--- config.mk ---
export PLATFORM = asap7
export DESIGN_NAME = dmem_arbiter
export DESIGN_NICKNAME = d
export VERILOG_FILES = /design/src/rtl/dmem_arbiter.sv
export SDC_FILE = /design/constraint.sdc
export NUM_CORES = 1
export LEC_CHECK = 0
export ABC_AREA = 1
export BUFFER_PORTS_ARGS = -buffer_cell BUFx2_ASAP7_75t_R
export CAP_MARGIN = 15
export CORE_MARGIN = 0.75
export CORE_UTILIZATION = 50
export CORNER = WC
export DETAILED_ROUTE_END_ITERATION = 10
export PLACE_DENSITY = 0.89
export SKIP_CTS_REPAIR_TIMING = 1
export SYNTH_ARGS = -nofsm -noshare
export SYNTH_HDL_FRONTEND = slang
export SYNTH_SLANG_ARGS = --single-unit
--- constraint.sdc ---
# times in ps, capacitances in fF
create_clock -name clk -period 2340 [get_ports clk]
set_input_delay 702 -clock clk [delete_from_list [all_inputs] [get_ports clk]]
set_output_delay 702 -clock clk [all_outputs]
set_load 2 [all_outputs]
--- src/rtl/dmem_arbiter.sv ---
// Two-port data-memory arbiter: CPU port C has fixed priority over DMA port D.
// Optional starvation guard for D under `DMEM_ARB_STARVE_EN`.
module dmem_arbiter #(
  parameter int ADDR_W   = 32,
  parameter int DATA_W   = 32,
  parameter int MAX_WAIT = 4
) (
  input  logic              clk,
  input  logic              rst,
  input  logic              c_req,
  input  logic              c_we,
  input  logic [ADDR_W-1:0] c_addr,
  input  logic [DATA_W-1:0] c_wdata,
  output logic              c_gnt,
  output logic              c_rvalid,
  output logic [DATA_W-1:0] c_rdata,
  output logic              c_err,
  input  logic              d_req,
  input  logic              d_we,
  input  logic [ADDR_W-1:0] d_addr,
  input  logic [DATA_W-1:0] d_wdata,
  output logic              d_gnt,
  output logic              d_rvalid,
  output logic [DATA_W-1:0] d_rdata,
  output logic              d_err,
  output logic              mem_read,
  output logic              mem_write,
  output logic [ADDR_W-1:0] mem_addr,
  output logic [DATA_W-1:0] mem_wdata,
  input  logic [DATA_W-1:0] mem_rdata
);

  if (MAX_WAIT < 1 || MAX_WAIT > 15) begin : g_max_wait_range
    $error("dmem_arbiter: MAX_WAIT must be within 1..15");
  end

  logic              c_win;
  logic              d_win;
  logic              starve;
  logic              sel_we;
  logic [ADDR_W-1:0] sel_addr;
  logic [DATA_W-1:0] sel_wdata;
  logic              misaligned;

`ifdef DMEM_ARB_STARVE_EN
  logic [3:0] wait_q;

  assign starve = d_req && (wait_q == 4'(MAX_WAIT));

  // Counts consecutive denied cycles of a pending D request.
  always_ff @(posedge clk or posedge rst) begin
    if (rst) begin
      wait_q <= 4'd0;
    end else if (d_req && !d_win) begin
      if (wait_q != 4'(MAX_WAIT)) wait_q <= wait_q + 4'd1;
    end else begin
      wait_q <= 4'd0;
    end
  end
`else
  assign starve = 1'b0;
`endif

  // Grants are forced low while reset is held so no strobe can leak out.
  assign d_win = !rst && d_req && (!c_req || starve);
  assign c_win = !rst && c_req && !d_win;
  assign c_gnt = c_win;
  assign d_gnt = d_win;

  always_comb begin
    sel_we    = 1'b0;
    sel_addr  = '0;
    sel_wdata = '0;
    if (c_win) begin
      sel_we    = c_we;
      sel_addr  = c_addr;
      sel_wdata = c_wdata;
    end else if (d_win) begin
      sel_we    = d_we;
      sel_addr  = d_addr;
      sel_wdata = d_wdata;
    end
  end

  assign misaligned = sel_addr[1:0] != 2'b00;
  assign mem_addr   = sel_addr;
  assign mem_wdata  = sel_wdata;
  assign mem_read   = (c_win || d_win) && !sel_we && !misaligned;
  assign mem_write  = (c_win || d_win) && sel_we && !misaligned;

  // Aligned writes leave rdata untouched; errors force it to zero.
  always_ff @(posedge clk or posedge rst) begin
    if (rst) begin
      c_rvalid <= 1'b0;
      c_err    <= 1'b0;
      c_rdata  <= '0;
      d_rvalid <= 1'b0;
      d_err    <= 1'b0;
      d_rdata  <= '0;
    end else begin
      c_rvalid <= c_win;
      c_err    <= c_win && misaligned;
      d_rvalid <= d_win;
      d_err    <= d_win && misaligned;
      if (c_win) begin
        if (misaligned)  c_rdata <= '0;
        else if (!c_we)  c_rdata <= mem_rdata;
      end
      if (d_win) begin
        if (misaligned)  d_rdata <= '0;
        else if (!d_we)  d_rdata <= mem_rdata;
      end
    end
  end

endmodule

--- asap7_excerpts/config.mk ---
# Some lines of asap7/config.mk
# A value set with ?= is a default, which the design's own settings replace.
export DONT_USE_CELLS          = *x1p*_ASAP7* *xp*_ASAP7*
export DONT_USE_CELLS          += SDF* ICG*
export IO_PLACER_H             ?= M4
export IO_PLACER_V             ?= M5
export PLACE_DENSITY ?= 0.60
export MIN_ROUTING_LAYER       ?= M2
export MIN_CLK_ROUTING_LAYER   ?= M4
export MAX_ROUTING_LAYER       ?= M7
--- asap7_excerpts/tech.lef ---
# Some lines of asap7/lef/asap7_tech_1x_201209.lef
LAYER M1
  TYPE ROUTING ;
  DIRECTION VERTICAL ;
  PITCH 0.036 ;
  WIDTH 0.018 ;
END M1
LAYER M2
  TYPE ROUTING ;
  DIRECTION HORIZONTAL ;
  WIDTH 0.018 ;
  PITCH 0.045 0.036 ;
END M2
LAYER M3
  TYPE ROUTING ;
  DIRECTION VERTICAL ;
  PITCH 0.036 ;
  WIDTH 0.018 ;
END M3
LAYER M4
  TYPE ROUTING ;
  DIRECTION HORIZONTAL ;
  PITCH 0.048 ;
  WIDTH 0.024 ;
END M4
LAYER M5
  TYPE ROUTING ;
  DIRECTION VERTICAL ;
  PITCH 0.048 ;
  WIDTH 0.024 ;
END M5
LAYER M6
  TYPE ROUTING ;
  DIRECTION HORIZONTAL ;
  PITCH 0.064 ;
  WIDTH 0.032 ;
END M6
LAYER M7
  TYPE ROUTING ;
  DIRECTION VERTICAL ;
  PITCH 0.064 ;
  WIDTH 0.032 ;
  TYPE ROUTING ;
  DIRECTION VERTICAL ;
END M7
# Some lines of asap7/lef/asap7sc7p5t_28_R_1x_220121a.lef
SITE asap7sc7p5t
  CLASS CORE ;
  SIZE 0.054 BY 0.270 ;
END asap7sc7p5t
--- asap7_excerpts/setRC.tcl ---
# Some lines of asap7/setRC.tcl
# Resistance in kohm and capacitance in fF, per um of wire. Final timing uses extracted values instead.
set_layer_rc -layer M2 -resistance 4.62311E-02 -capacitance 1.84542E-01
set_layer_rc -layer M3 -resistance 3.63251E-02 -capacitance 1.53955E-01
set_layer_rc -layer M4 -resistance 2.03083E-02 -capacitance 1.89434E-01
set_layer_rc -layer M5 -resistance 1.93005E-02 -capacitance 1.71593E-01
set_layer_rc -layer M6 -resistance 1.18619E-02 -capacitance 1.76146E-01
set_layer_rc -layer M7 -resistance 1.25311E-02 -capacitance 1.47030E-01
set_wire_rc -signal -resistance 3.23151E-02 -capacitance 1.73323E-01
set_wire_rc -clock -resistance 5.13971E-02 -capacitance 1.44549E-01
--- asap7_excerpts/cells.lib ---
/* An excerpt, not the whole library; the values are those that the flow read. It holds, for a
   selection of cell families, the type with the most total area after synthesis (run 1). Some cells
   of the worst setup path after synthesis (run 1) are included. Some of that path's arcs have their
   delay table, in full. Of an arc's conditions, only those that set its delay on the path are kept.
   Units and nominal conditions, the same in each file, are given once. Everything else is left out.
   */
/* asap7/lib/NLDM/asap7sc7p5t_AO_RVT_SS_nldm_211120.lib.gz */
library (asap7sc7p5t_AO_RVT_SS_nldm_211120) {
  delay_model : table_lookup;
  capacitive_load_unit (1,ff);
  leakage_power_unit : "1pW";
  time_unit : "1ps";
  voltage_unit : "1V";
  input_threshold_pct_fall : 50;
  input_threshold_pct_rise : 50;
  nom_temperature : 100;
  nom_voltage : 0.63;
  output_threshold_pct_fall : 50;
  output_threshold_pct_rise : 50;
  slew_lower_threshold_pct_fall : 10;
  slew_lower_threshold_pct_rise : 10;
  slew_upper_threshold_pct_fall : 90;
  slew_upper_threshold_pct_rise : 90;
  operating_conditions (PVT_0P63V_100C) {
    process : 1;
    temperature : 100;
    voltage : 0.63;
  }
  lu_table_template (delay_template_7x7_x1) {
    variable_1 : input_net_transition;
    variable_2 : total_output_net_capacitance;
  }
  cell (AO32x1_ASAP7_75t_R) {
    area : 0.11664;
    pin (Y) {
      direction : output;
      function : "(A1 * A2 * A3) + (B1 * B2)";
      timing () {
        related_pin : "A1";
        timing_sense : positive_unate;
        timing_type : combinational;
        when : "(A2 * A3 * !B1 * !B2)";
        cell_rise (delay_template_7x7_x1) {
          index_1 ("5, 10, 20, 40, 80, 160, 320");
          index_2 ("0.72, 1.44, 2.88, 5.76, 11.52, 23.04, 46.08");
          values ( \
            "32.3139, 38.0718, 48.1887, 67.1092, 104.153, 177.869, 325.025", \
            "33.6777, 39.436, 49.5499, 68.4814, 105.528, 179.247, 326.405", \
            "36.607, 42.3446, 52.4581, 71.3993, 108.453, 182.178, 329.332", \
            "42.8343, 48.5809, 58.6644, 77.6062, 114.677, 188.416, 335.588", \
            "52.0851, 57.9141, 68.2211, 87.2505, 124.373, 198.111, 345.295", \
            "64.8113, 70.7912, 81.1771, 100.185, 137.63, 211.549, 358.678", \
            "81.7001, 88.2017, 98.7896, 117.847, 155.163, 229.424, 377.076" \
          );
        }
      }
    }
    pin (A1) {
      direction : input;
      capacitance : 0.466978;
      rise_capacitance : 0.464106;
      fall_capacitance : 0.466978;
    }
    pin (A2) {
      direction : input;
      capacitance : 0.382854;
      rise_capacitance : 0.382854;
      fall_capacitance : 0.380172;
    }
    pin (A3) {
      direction : input;
      capacitance : 0.431154;
      rise_capacitance : 0.431154;
      fall_capacitance : 0.427334;
    }
    pin (B1) {
      direction : input;
      capacitance : 0.415392;
      rise_capacitance : 0.415392;
      fall_capacitance : 0.415157;
    }
    pin (B2) {
      direction : input;
      capacitance : 0.373094;
      rise_capacitance : 0.373094;
      fall_capacitance : 0.368904;
    }
  }
}
/* asap7/lib/NLDM/asap7sc7p5t_INVBUF_RVT_SS_nldm_220122.lib.gz */
library (asap7sc7p5t_INVBUF_RVT_SS_nldm_211120) {
  lu_table_template (delay_template_7x7_x1) {
    variable_1 : input_net_transition;
    variable_2 : total_output_net_capacitance;
  }
  cell (BUFx2_ASAP7_75t_R) {
    area : 0.0729;
    pin (Y) {
      direction : output;
      function : "A";
      timing () {
        related_pin : "A";
        timing_sense : positive_unate;
        timing_type : combinational;
        cell_rise (delay_template_7x7_x1) {
          index_1 ("5, 10, 20, 40, 80, 160, 320");
          index_2 ("1.44, 2.88, 5.76, 11.52, 23.04, 46.08, 92.16");
          values ( \
            "24.4071, 29.7048, 39.3654, 58.0474, 95.0163, 168.819, 316.285", \
            "26.3042, 31.6256, 41.1868, 59.9505, 96.839, 170.67, 318.201", \
            "29.897, 35.1704, 44.8399, 63.53, 100.531, 174.337, 321.807", \
            "36.702, 41.9959, 51.6744, 70.2806, 107.291, 181.112, 328.579", \
            "46.8935, 52.3365, 62.1418, 80.8792, 117.768, 191.583, 339.081", \
            "60.9308, 66.7068, 76.5867, 95.437, 132.318, 205.994, 353.48", \
            "79.8397, 86.3696, 96.8407, 115.442, 152.355, 226.391, 373.977" \
          );
        }
      }
    }
    pin (A) {
      direction : input;
      capacitance : 0.5065;
      rise_capacitance : 0.5065;
      fall_capacitance : 0.506375;
    }
  }
  cell (INVx3_ASAP7_75t_R) {
    area : 0.0729;
    pin (Y) {
      direction : output;
      function : "!A";
      timing () {
        related_pin : "A";
        timing_sense : negative_unate;
        timing_type : combinational;
        cell_rise (delay_template_7x7_x1) {
          index_1 ("5, 10, 20, 40, 80, 160, 320");
          index_2 ("1.44, 2.88, 5.76, 11.52, 23.04, 46.08, 92.16");
          values ( \
            "7.89883, 11.0951, 17.2875, 29.6614, 54.2702, 103.538, 201.881", \
            "9.6285, 12.7958, 19.0848, 31.4124, 56.0521, 105.197, 203.59", \
            "12.6526, 16.4988, 22.6516, 35.0887, 59.7013, 108.839, 207.188", \
            "16.6741, 22.0196, 30.0672, 42.6919, 67.225, 116.441, 214.339", \
            "21.7425, 29.1648, 40.5314, 56.9898, 82.3563, 130.745, 229.26", \
            "28.1855, 38.4913, 54.226, 77.2966, 110.864, 160.448, 259.1", \
            "36.462, 50.1739, 71.7124, 103.946, 150.707, 218.588, 320.473" \
          );
        }
      }
    }
    pin (A) {
      direction : input;
      capacitance : 1.64217;
      rise_capacitance : 1.64217;
      fall_capacitance : 1.6398;
    }
  }
}
/* asap7/lib/NLDM/asap7sc7p5t_OA_RVT_SS_nldm_211120.lib.gz */
library (asap7sc7p5t_OA_RVT_SS_nldm_211120) {
  cell (OAI21x1_ASAP7_75t_R) {
    area : 0.11664;
    leakage_power () {
      value : 1909.21;
    }
    pin (Y) {
      direction : output;
      function : "(!A1 * !A2) + (!B)";
    }
    pin (A1) {
      direction : input;
      capacitance : 1.02824;
      rise_capacitance : 1.02824;
      fall_capacitance : 1.01848;
    }
    pin (A2) {
      direction : input;
      capacitance : 0.874367;
      rise_capacitance : 0.874367;
      fall_capacitance : 0.872499;
    }
    pin (B) {
      direction : input;
      capacitance : 1.16756;
      rise_capacitance : 1.16664;
      fall_capacitance : 1.16756;
    }
  }
}
/* asap7/lib/NLDM/asap7sc7p5t_SEQ_RVT_SS_nldm_220123.lib */
library (asap7sc7p5t_SEQ_RVT_SS_nldm_220123) {
  cell (DFFASRHQNx1_ASAP7_75t_R) {
    area : 0.37908;
    leakage_power () {
      value : 4004.39;
    }
    pin (QN) {
      direction : output;
      function : "IQN";
    }
    pin (CLK) {
      direction : input;
      capacitance : 0.433982;
      rise_capacitance : 0.433982;
      fall_capacitance : 0.433396;
    }
    pin (D) {
      direction : input;
      capacitance : 0.527811;
      rise_capacitance : 0.527811;
      fall_capacitance : 0.521693;
    }
    pin (RESETN) {
      direction : input;
      capacitance : 0.704025;
      rise_capacitance : 0.704025;
      fall_capacitance : 0.701066;
    }
    pin (SETN) {
      direction : input;
      capacitance : 1.02641;
      rise_capacitance : 1.02641;
      fall_capacitance : 1.0259;
    }
    ff (IQN,IQNN) {
      clear : "!SETN";
      clocked_on : "CLK";
      next_state : "!D";
      preset : "!RESETN";
    }
  }
}
/* asap7/lib/NLDM/asap7sc7p5t_SIMPLE_RVT_SS_nldm_211120.lib.gz */
library (asap7sc7p5t_SIMPLE_RVT_SS_nldm_211120) {
  cell (NAND3x1_ASAP7_75t_R) {
    area : 0.16038;
    leakage_power () {
      value : 1108.92;
    }
    pin (Y) {
      direction : output;
      function : "(!A) + (!B) + (!C)";
    }
    pin (A) {
      direction : input;
      capacitance : 1.2053;
      rise_capacitance : 1.2042;
      fall_capacitance : 1.2053;
    }
    pin (B) {
      direction : input;
      capacitance : 1.17111;
      rise_capacitance : 1.17111;
      fall_capacitance : 1.12726;
    }
    pin (C) {
      direction : input;
      capacitance : 1.11928;
      rise_capacitance : 1.11928;
      fall_capacitance : 1.06684;
    }
  }
}
# Word-level counts from Yosys, hierarchy flattened
# Cells that the tools add are included.
# word_totals
register_bits	68
latchBits	0
mem_bits_rw	0
romBits	0
elab_cells	37
mem_count	0
# op_classes
addsub	0
mul	0
div	0
magnitude_cmp	0
n_eq_ne	2
shift	0
mux	10
bitwise	0
n_reduce_logical	19
# op_table
cell	count
$mux 32	8
$logic_and 1x1->1	10
$logic_not 1->1	5
$ne 2x1->1 const B	2
$reduce_and 2->1	2
$mux 1	2
$reduce_bool 2->1	1
$logic_or 1x1->1	1

# Depth between registers and ports, before layout
# Gate-level depths: netlist (run 1).
# depth
word_depth	9
ltp_mapped	8

# Least setup slack after synthesis (run 1)
# No wires, ideal clock.
# synth_timing
path_kind	input -> output
startpoint	in rst
endpoint	out mem_addr[22]
t_arrival_ps	1082.1
t_required_ps	1638.0
setup_slack_ps	555.9
cell_stages	5
n_path_buf	3
cell_sequence	INVx3 > BUFx2 > BUFx2 > AO32x1 > BUFx2
# synth_via
elab_chain_len	6
elab_cells_between_ends	8
cone_classes	mux: 2; reduce/logical: 6
# synth_rtl
element	line	rtl
start, declared	9	input logic rst,
$logic_not 1->1 (no line) *	-	
$logic_and 1x1->1 (2 in series)	65	assign d_win = !rst && d_req && (!c_req || starve);
$logic_not 1->1	66	assign c_win = !rst && c_req && !d_win;
$logic_and 1x1->1	66	
$mux 32 *	74	if (c_win) begin
end, declared	28	output logic [ADDR_W-1:0] mem_addr,
# Every way passes the cells marked *; elsewhere a longest branch is shown, timed or not.

# Worst setup path after layout (run 1)
# layout_timing
startpoint	in rst
endpoint	out mem_read
# layout_via
elab_chain_len	9
elab_cells_between_ends	16
cone_classes	mux: 4; reduce/logical: 12
# layout_rtl
element	line	rtl
$logic_not 1->1 (no line) *	-	
$logic_and 1x1->1 (2 in series)	65	
$logic_not 1->1	66	
$logic_and 1x1->1	66	
$mux 32 / $mux 1 (equally long branches)	74	
$reduce_bool 2->1 / $logic_not 1->1 (equally long branches)	85, 88	
$logic_not 1->1 / $logic_and 1x1->1 (equally long branches)	88	assign mem_read = (c_win || d_win) && !sel_we && !misaligned;
$logic_and 1x1->1 *	88	
end, declared	26	output logic mem_read,
# Marks and branches as above.

# Use of the excerpt's cells after synthesis (run 1)
# synth_cell_usage
cell	count	total_area_um2
DFFASRHQNx1	68	25.777
NAND3x1	66	10.585
OAI21x1	66	7.698
AO32x1	62	7.232
BUFx2	88	6.415
INVx3	1	0.073
other types (14)	100	7.042
all cells	451	64.823

# Slew, load and delay along the worst setup path after synthesis (run 1)
# No wires, ideal clock.
# synth_path_start
path_kind	input -> output
input_arrival_ps	702.0
# synth_path_arcs
cell	pins	edge_in_out	in_slew_ps	fanout	load_cap_fF	cell_delay_ps
INVx3	A->Y	fall->rise	0.0	4	5.38	14.7
BUFx2	A->Y	rise->rise	28.3	10	4.96	45.0
BUFx2	A->Y	rise->rise	40.9	77	52.05	200.5
AO32x1	A1->Y	rise->rise	373.4	1	0.51	85.4
BUFx2	A->Y	rise->rise	27.8	1	2.00	34.6
# synth_path_end
t_arrival_ps	1082.1
t_required_ps	1638.0
setup_slack_ps	555.9

==> results.yml, run 1 <==
routing:
  m3_length_um: 822
  wirelength_m2_um: 520
  viasPerCell: 6.98
  vias: 5755
  drt.antenna.violating_nets: 0
  routed_wirelength_mm: 1.75
  drc: 0
  dr_wl_m4_um: 276
  drt_iter0_markers: 134
  routedWlPerCell_um: 2.12
  first_pass_iters: 4
placement:
  globalplace.congestion: 0.656
  pre_cts_ws_ps: 491
  portBuffers: 301
  dp_hpwl_mm: 1.40
  dp.cells: 807
  place_area_um2: 84.1
global_route:
  grt_pass1_wl_mm: 2.71
  grt_pass1_vias: 5722
  grt_max_degree: 91
  grt_usage_pct: 12.8
  grt-ovfl-total: 0
finish:
  antennaDiodeCount: 0
  nFillCells: 608
  multi_input_area_um2: 27.1
  area_delta_synth_final_pct: 33.5
  final_common_cell: "BUFx2"
  final_nets: 904
  final_util_pct: 68.9
  final_cell_mix: "BUFx2, INVx1, DFFASRHQNx1, TIEHIx1"
  final_cell_area_um2: 86.5
  drive_gt1_share_pct: 44.7
  ff_latch_area_um2: 25.8
  layoutNonFillerInstCount: 825
floorplanning:
  ios: 302
  initial_core_util_pct: 51.6
  die_x_um: 12.9
  die_h_um: 12.9
  die_area_um2: 166
  fp-row-count: 41
  core_area_um2: 126
outcome:
  outcome: "finished clean"
synthesis:
  yosysWarnings: 1
  ys.flop_type: "DFFASRHQNx1"
  ys_seq_elements: 68
  synth_xor_area_share_pct: 0
  synth_seq_area_share_pct: 39.8
  synth_compound_area_share_pct: 23.8
  async_reset_ff_share_pct: 100
  synth_comb_area_leader: "compound AO/OA/AOI/OAI gates"
  synthAdderAreaFrac_pct: 0
  synthesis.area_um2: 64.8
  yosys.area_share.simple_pct: 18.1
  synth.avg_cell_area_um2: 0.144
  synth_cell_types: 20
  synthCells: 451
sta:
  fmax_mhz: 540
  slew_viol_final: 0
  fin_crit_ps: 1852
  setup-tns-final_ps: 0
  fin_ws_ps: 488
  rsz0062_at_grt: "false"
  hold_violations: 0
  skew_ps: 0
  tightest_slew_ps: 267
  relSlewSlack_pct: 16.4
  period_share_pct: 79.1
  setup_viol: 0
power_and_ir_drop:
  power.density_nw_per_um2: 899
  max-vdd-ir-drop_mv: 0.384
  p_leak_nw: 872
critical_path:
  critical_path_class: "in -> out"
  critPathLaunchType: "primary input"
  arrival_ps: 1150
  cp_cell_sequence: "BUFx2 -> INVx5 -> NAND3x2 -> INVx2 -> AOI22x1 -> AND3x1 -> BUFx2"
  crit_path_max_fanout: 90
  end_kind: "output pin"
  required_ps: 1638
  crit_top_cell: "BUFx2"
  critPathMaxStageDelay_ps: 129
  path_buf_inv: 4
  crit_family: "buffers and inverters"
  slowest_stage: "INVx2"
clocking:
  h-tree-depth: 3
  ctsLongestPathBuffers: 2
  clk_pin_slew_ps: 32
  cts-root-buf: "BUFx4"
  numClockSinks: 68
  cts_tree: "built"
  clk_latency_ps: 89
  cts_buffers: 9
run:
  cap_violations: 0
worst_hold_path:
  min-delay-path-class: "reg -> reg"
final cells by class:
cell class | instances | area share (%)
multi-input cells | 207 | 31.3
tie cells | 68 | 3.44
clock buffers | 15 | 1.72
flip-flops and latches | 68 | 29.8
repair buffers | 310 | 27.0
well taps | 82 | 2.76
inverters | 74 | 3.86
clock inverters | 1 | 0.0842
power by group:
group / leakage (nW) / switching, mW / internal, mW
sequential: 146 / 0.00372 / 0.0270
combinational: 701 / 0.0156 / 0.0132
clock: 24.9 / 0.00873 / 0.00854
total: 872 / 0.0281 / 0.0488
synthesized netlist by cell type (2+ instances only):
cell type    count  area, µm²
NOR2x1           5      0.437
BUFx2           88       6.42
DFFASRHQNx1     68       25.8
AOI21x1          2      0.233
NAND3x1         66       10.6
BUFx12f          4       1.05
BUFx3            3      0.262
BUFx6f           6      0.875
INVx1           71       3.11
OAI21x1         66       7.70
AO32x1          62       7.23
INVx2            2      0.117
path summary, 6_finish.rpt:
| kind | start | end | slack (ps) | depth (start not counted) |
|---|---|---|---|---|
| max | rst | mem_read | 488 | 7 |
| max reg2reg | c_rdata[0]$_DFFE_PP0P_ | c_rdata[0]$_DFFE_PP0P_ | 2174 | 1 |
| min reg2reg | c_rdata[3]$_DFFE_PP0P_ | c_rdata[3]$_DFFE_PP0P_ | 81 | 1 |
| min in group asynchronous | rst | c_rvalid$_DFF_PP0_ | 660 | 2 |
| max in group asynchronous | rst | d_rdata[15]$_DFFE_PP0P_ | 1468 | 3 |
| min | c_rdata[3]$_DFFE_PP0P_ | c_rdata[3]$_DFFE_PP0P_ | 81 | 1 |
routing by layer:
| metal | share of wire [%] | track usage, % |
|---|---|---|
| M7 | 0 | 0 |
| M6 | 0 | 0 |
| M5 | 7.3 | 6.18 |
| M4 | 16 | 6.63 |
| M3 | 47 | 24.8 |
| M2 | 30 | 25.8 |
state kept, by name, summed over array words and instances, names as in the netlist:
register	count
d_err	1
c_rdata	32
c_rvalid	1
d_rvalid	1
d_rdata	32
c_err	1
cell families after synthesis:
kind of cell / Yosys count
buf+inv: 175
simple gates: 75
other cells: 1
compound gates: 132
flops: 68
per-stage QoR:
stage	hold WS, ps	power (mW)
after detailed placement	82.2	0.0604
after floorplan	79.3	0.0494
after global routing	83.2	0.0805
after global placement	81.7	0.0598
final	81.1	0.0778
after CTS	82.1	0.0773
(Power assumes the default switching activity.)
==> run 2: changes to the inputs <==
- CORE_UTILIZATION: 50 -> 46
- PLACE_DENSITY: 0.89 -> 0.83
- clock period: 2340 -> 1890 ps (I/O delays scaled with it)
==> run 2 against run 1 <==
Net effect: flip-flop and latch count stayed put; largest cell class unchanged; first-iteration DRC count down 3.7%; sequential share of layout area up 0.18 points; non-clock buffer count is 2 lower; utilization decreased by 6.3 points; critical path depth is 1 lower.
==> results.yml, run 2 (same netlist as run 1, synthesis figures left out) <==
outcome:
  outcome: "finished clean"
routing:
  vias: 5664
  drt_iter0_markers: 129
  routed_wirelength_mm: 1.74
  viasPerCell: 6.85
  routedWlPerCell_um: 2.10
  first_pass_iters: 5
  drt.antenna.violating_nets: 0
  drc: 0
sta:
  setup-tns-final_ps: 0
  skew_ps: 0
  relSlewSlack_pct: 4.69
  period_share_pct: 83.4
  slew_viol_final: 0
  hold_violations: 0
  rsz0062_at_grt: "false"
  tightest_slew_ps: 305
  setup_viol: 0
  fin_crit_ps: 1577
  fmax_mhz: 634
finish:
  final_cell_mix: "BUFx2, INVx1, DFFASRHQNx1, TIEHIx1"
  top_regs: "c_rdata (32), d_rdata (32)"
  final_cell_area_um2: 86.0
  antennaDiodeCount: 0
  final_common_cell: "BUFx2"
  final_nets: 902
  area_delta_synth_final_pct: 32.7
  drive_gt1_share_pct: 44.5
critical_path:
  reg2reg_to: "c_rdata[18]$_DFFE_PP0P_"
  required_ps: 1323
  crit_path_max_fanout: 72
  reg2regPathDepth: 1
  critPathLaunchType: "primary input"
  r2r_start: "c_rdata[18]$_DFFE_PP0P_"
  critical_path_class: "in -> out"
  arrival_ps: 1010
  ff2ff_setup_slack_ps: 1725
  end_kind: "output pin"
power_and_ir_drop:
  power.density_nw_per_um2: 1130
  max-vdd-ir-drop_mv: 0.594
  p_leak_nw: 859
placement:
  globalplace.congestion: 0.684
  place_area_um2: 84.2
  portBuffers: 301
  dp_hpwl_mm: 1.40
clocking:
  clk_latency_ps: 91
  clk_pin_slew_ps: 32
  ctsLongestPathBuffers: 2
  cts_tree: "built"
  cts_buffers: 9
  numClockSinks: 68
  h-tree-depth: 3
  cts-root-buf: "BUFx4"
global_route:
  grt_max_degree: 73
  grt_pass1_wl_mm: 2.72
  grt-ovfl-total: 0
  grt_usage_pct: 11.9
  grt_pass1_vias: 5641
floorplanning:
  fp-row-count: 43
  core_area_um2: 137
  die_h_um: 13.4
  ios: 302
  die_x_um: 13.4
  die_area_um2: 179
  initial_core_util_pct: 47.2
worst_hold_path:
  min_from: "c_rdata[23]$_DFFE_PP0P_"
  hold_path_depth: 1
  min_to: "c_rdata[23]$_DFFE_PP0P_"
  min-delay-path-class: "reg -> reg"
run:
  cap_violations: 0
==> run 2: cell count changes in the layout (fill, tap and decap cells not counted), sizes merged <==
cell,change
INV,+2
BUF,-4
==> run 2: metrics by stage <==
| stage | setup WS (ps) | hold WS, ps | power (mW) | cells | util [%] |
|---|---|---|---|---|---|
| 2_1_floorplan | 376 | 79.3 | 0.0610 | 518 | - |
| 3_3_place_gp | 328 | 81.7 | 0.0739 | 811 | 61.4 |
| 3_5_place_dp | 317 | 82.3 | 0.0745 | 811 | 61.4 |
| 4_1_cts | 318 | 82.1 | 0.0977 | 827 | 62.6 |
| 5_1_grt | 292 | 84.7 | 0.101 | 827 | 62.6 |
| 6_report | 313 | 81.4 | 0.0973 | 827 | 62.6 |
==> run 2: worst max-delay path by stage <==
stage / from / end / cells past startpoint
CTS: rst / mem_read / 7
floorplan: rst / mem_addr[22] / 5
detailed placement: rst / mem_read / 7
global route: rst / mem_addr[9] / 6
global placement: rst / mem_read / 7
finish: rst / mem_addr[9] / 6
==> run 2: where the power goes <==
part	switching, mW	internal, mW
sequential	0.00455	0.0335
combinational	0.0192	0.0156
clock	0.0116	0.0121
==> run 2: critical path: stages <==
cell	delay (ps)
BUFx2	33
INVx5	82
NAND3x2	55
INVx2	126
AO32x1	82
BUFx2	40
==> run 2: cell type report <==
type,instances,area [µm²]
Clock inverter,3,0.219
Sequential cell,68,25.8
Fill cell,651,51.3
Clock buffer,13,1.55
Inverter,74,3.34
Tap cell,86,2.51
Tie cell,68,2.97
Multi-Input combinational cell,207,27.1
Timing Repair Buffer,308,22.5
==> run 2: routing by layer <==
layer  up-vias  global-route usage, %  routed length, µm
M4         174                   8.01                296
M1        2007                      -                  -
M7           -                      0                  0
M3         581                   23.3                822
M5           0                   5.47                126
M2        2902                   21.9                493
M6           0                      0                  0
==> run 3: changes to the inputs <==
- clock period: 1890 -> 1610 ps (I/O delays scaled with it)
==> run 3 against run 2 <==
Net effect: wire length fell by 0.29%; utilization barely moved; register-to-register slack got worse by 280 ps; first-iteration DRC count rose by 41%; combinational power rose by 17%; die area did not move; total power rose by 18%; cell area barely moved; via count fell by 0.48%; non-clock buffer count did not move; clock power rose by 21%; largest power group unchanged.
==> results.yml, run 3 (same netlist as run 1, synthesis figures left out) <==
clocking:
  clk_latency_ps: 89
  cts-root-buf: "BUFx4"
  ctsLongestPathBuffers: 2
  clk_pin_slew_ps: 30
  numClockSinks: 68
  cts_buffers: 9
  h-tree-depth: 3
  cts_tree: "built"
routing:
  routedWlPerCell_um: 2.10
  drc: 0
  drt_iter0_markers: 182
  vias: 5637
  drt.antenna.violating_nets: 0
  first_pass_iters: 4
  viasPerCell: 6.82
  routed_wirelength_mm: 1.73
global_route:
  grt_pass1_wl_mm: 2.69
  grt_usage_pct: 11.7
  grt_max_degree: 79
  grt-ovfl-total: 0
  grt_pass1_vias: 5617
floorplanning:
  die_h_um: 13.4
  initial_core_util_pct: 47.2
  die_x_um: 13.4
  fp-row-count: 43
  die_area_um2: 179
  core_area_um2: 137
  ios: 302
sta:
  fmax_mhz: 719
  slew_viol_final: 0
  fin_ws_ps: 220
  fin_crit_ps: 1390
  rsz0062_at_grt: "false"
  hold_violations: 0
  tightest_slew_ps: 275
  setup-tns-final_ps: 0
  period_share_pct: 86.4
  setup_viol: 0
  relSlewSlack_pct: 14.0
  holdWs_ps: 81.6
  skew_ps: 0
finish:
  nFillCells: 671
  final_common_cell: "BUFx2"
  area_delta_synth_final_pct: 32.8
  final_cell_mix: "BUFx2, INVx1, DFFASRHQNx1, TIEHIx1"
  layoutNonFillerInstCount: 827
  top_regs: "c_rdata (32), d_rdata (32)"
  drive_gt1_share_pct: 44.5
  final_nets: 902
  final_cell_area_um2: 86.1
  final_util_pct: 62.7
  antennaDiodeCount: 0
critical_path:
  crit_path_max_fanout: 78
  required_ps: 1127
  reg2reg_to: "d_rdata[18]$_DFFE_PP0P_"
  crit_start: "rst"
  reg2regPathDepth: 1
  ff2ff_setup_slack_ps: 1442
  setup.worst_path.end: "mem_addr[5]"
  r2r_start: "d_rdata[18]$_DFFE_PP0P_"
  critPathLaunchType: "primary input"
  arrival_ps: 907
  critical_path_class: "in -> out"
  end_kind: "output pin"
power_and_ir_drop:
  power.density_nw_per_um2: 1340
  p_leak_nw: 860
  max-vdd-ir-drop_mv: 0.673
  finalPower_mw: 0.115
placement:
  globalplace.congestion: 0.685
  dp_hpwl_mm: 1.39
  pre_cts_ws_ps: 226
  dp.cells: 811
  portBuffers: 301
  place_area_um2: 84.2
run:
  cap_violations: 0
worst_hold_path:
  min-delay-path-class: "reg -> reg"
outcome:
  outcome: "finished clean"
-- run 3: how the worst min path moves through the flow --
stage	startpoint	end	slack, ps	cells past startpoint
after global routing	c_rdata[29]$_DFFE_PP0P_	c_rdata[29]$_DFFE_PP0P_	84	1
after floorplan	c_rdata[0]$_DFFE_PP0P_	c_rdata[0]$_DFFE_PP0P_	79	1
after CTS	c_rdata[29]$_DFFE_PP0P_	c_rdata[29]$_DFFE_PP0P_	82	1
after detailed placement	d_rdata[27]$_DFFE_PP0P_	d_rdata[27]$_DFFE_PP0P_	83	1
final	c_rdata[28]$_DFFE_PP0P_	c_rdata[28]$_DFFE_PP0P_	82	1
after global placement	d_rdata[11]$_DFFE_PP0P_	d_rdata[11]$_DFFE_PP0P_	82	1
-- run 3: layout make-up --
cell class / count / area, µm² / share of cell area (%)
clock inverter: 2 / 0.175 / 0.203
multi-input combinational: 207 / 27.1 / 31.5
tie: 68 / 2.97 / 3.46
inverter: 74 / 3.34 / 3.88
tap: 86 / 2.51 / 2.91
timing repair buffer: 308 / 22.5 / 26.2
sequential: 68 / 25.8 / 30.0
clock buffer: 14 / 1.65 / 1.91
-- run 3: where the power goes --
group | switching, mW | total, mW | internal [mW]
combinational | 0.0226 | 0.0416 | 0.0184
sequential | 0.00533 | 0.0448 | 0.0393
clock | 0.0137 | 0.0287 | 0.0150
total | 0.0417 | 0.115 | 0.0726
-- run 3: layer usage --
metal / vias up / track usage, % / routed length [µm]
M1: 2007 / - / -
M2: 2911 / 21.9 / 507
M3: 541 / 23.3 / 828
M4: 178 / 6.83 / 261
M5: 0 / 5.84 / 137
M6: 0 / 0 / 0
M7: - / 0 / 0
-- run 3: worst max-delay path, stage by stage --
cell	delay [ps]
BUFx2	33
INVx5	65
NAND3x2	53
INVx2	122
AO32x1	81
BUFx2	39
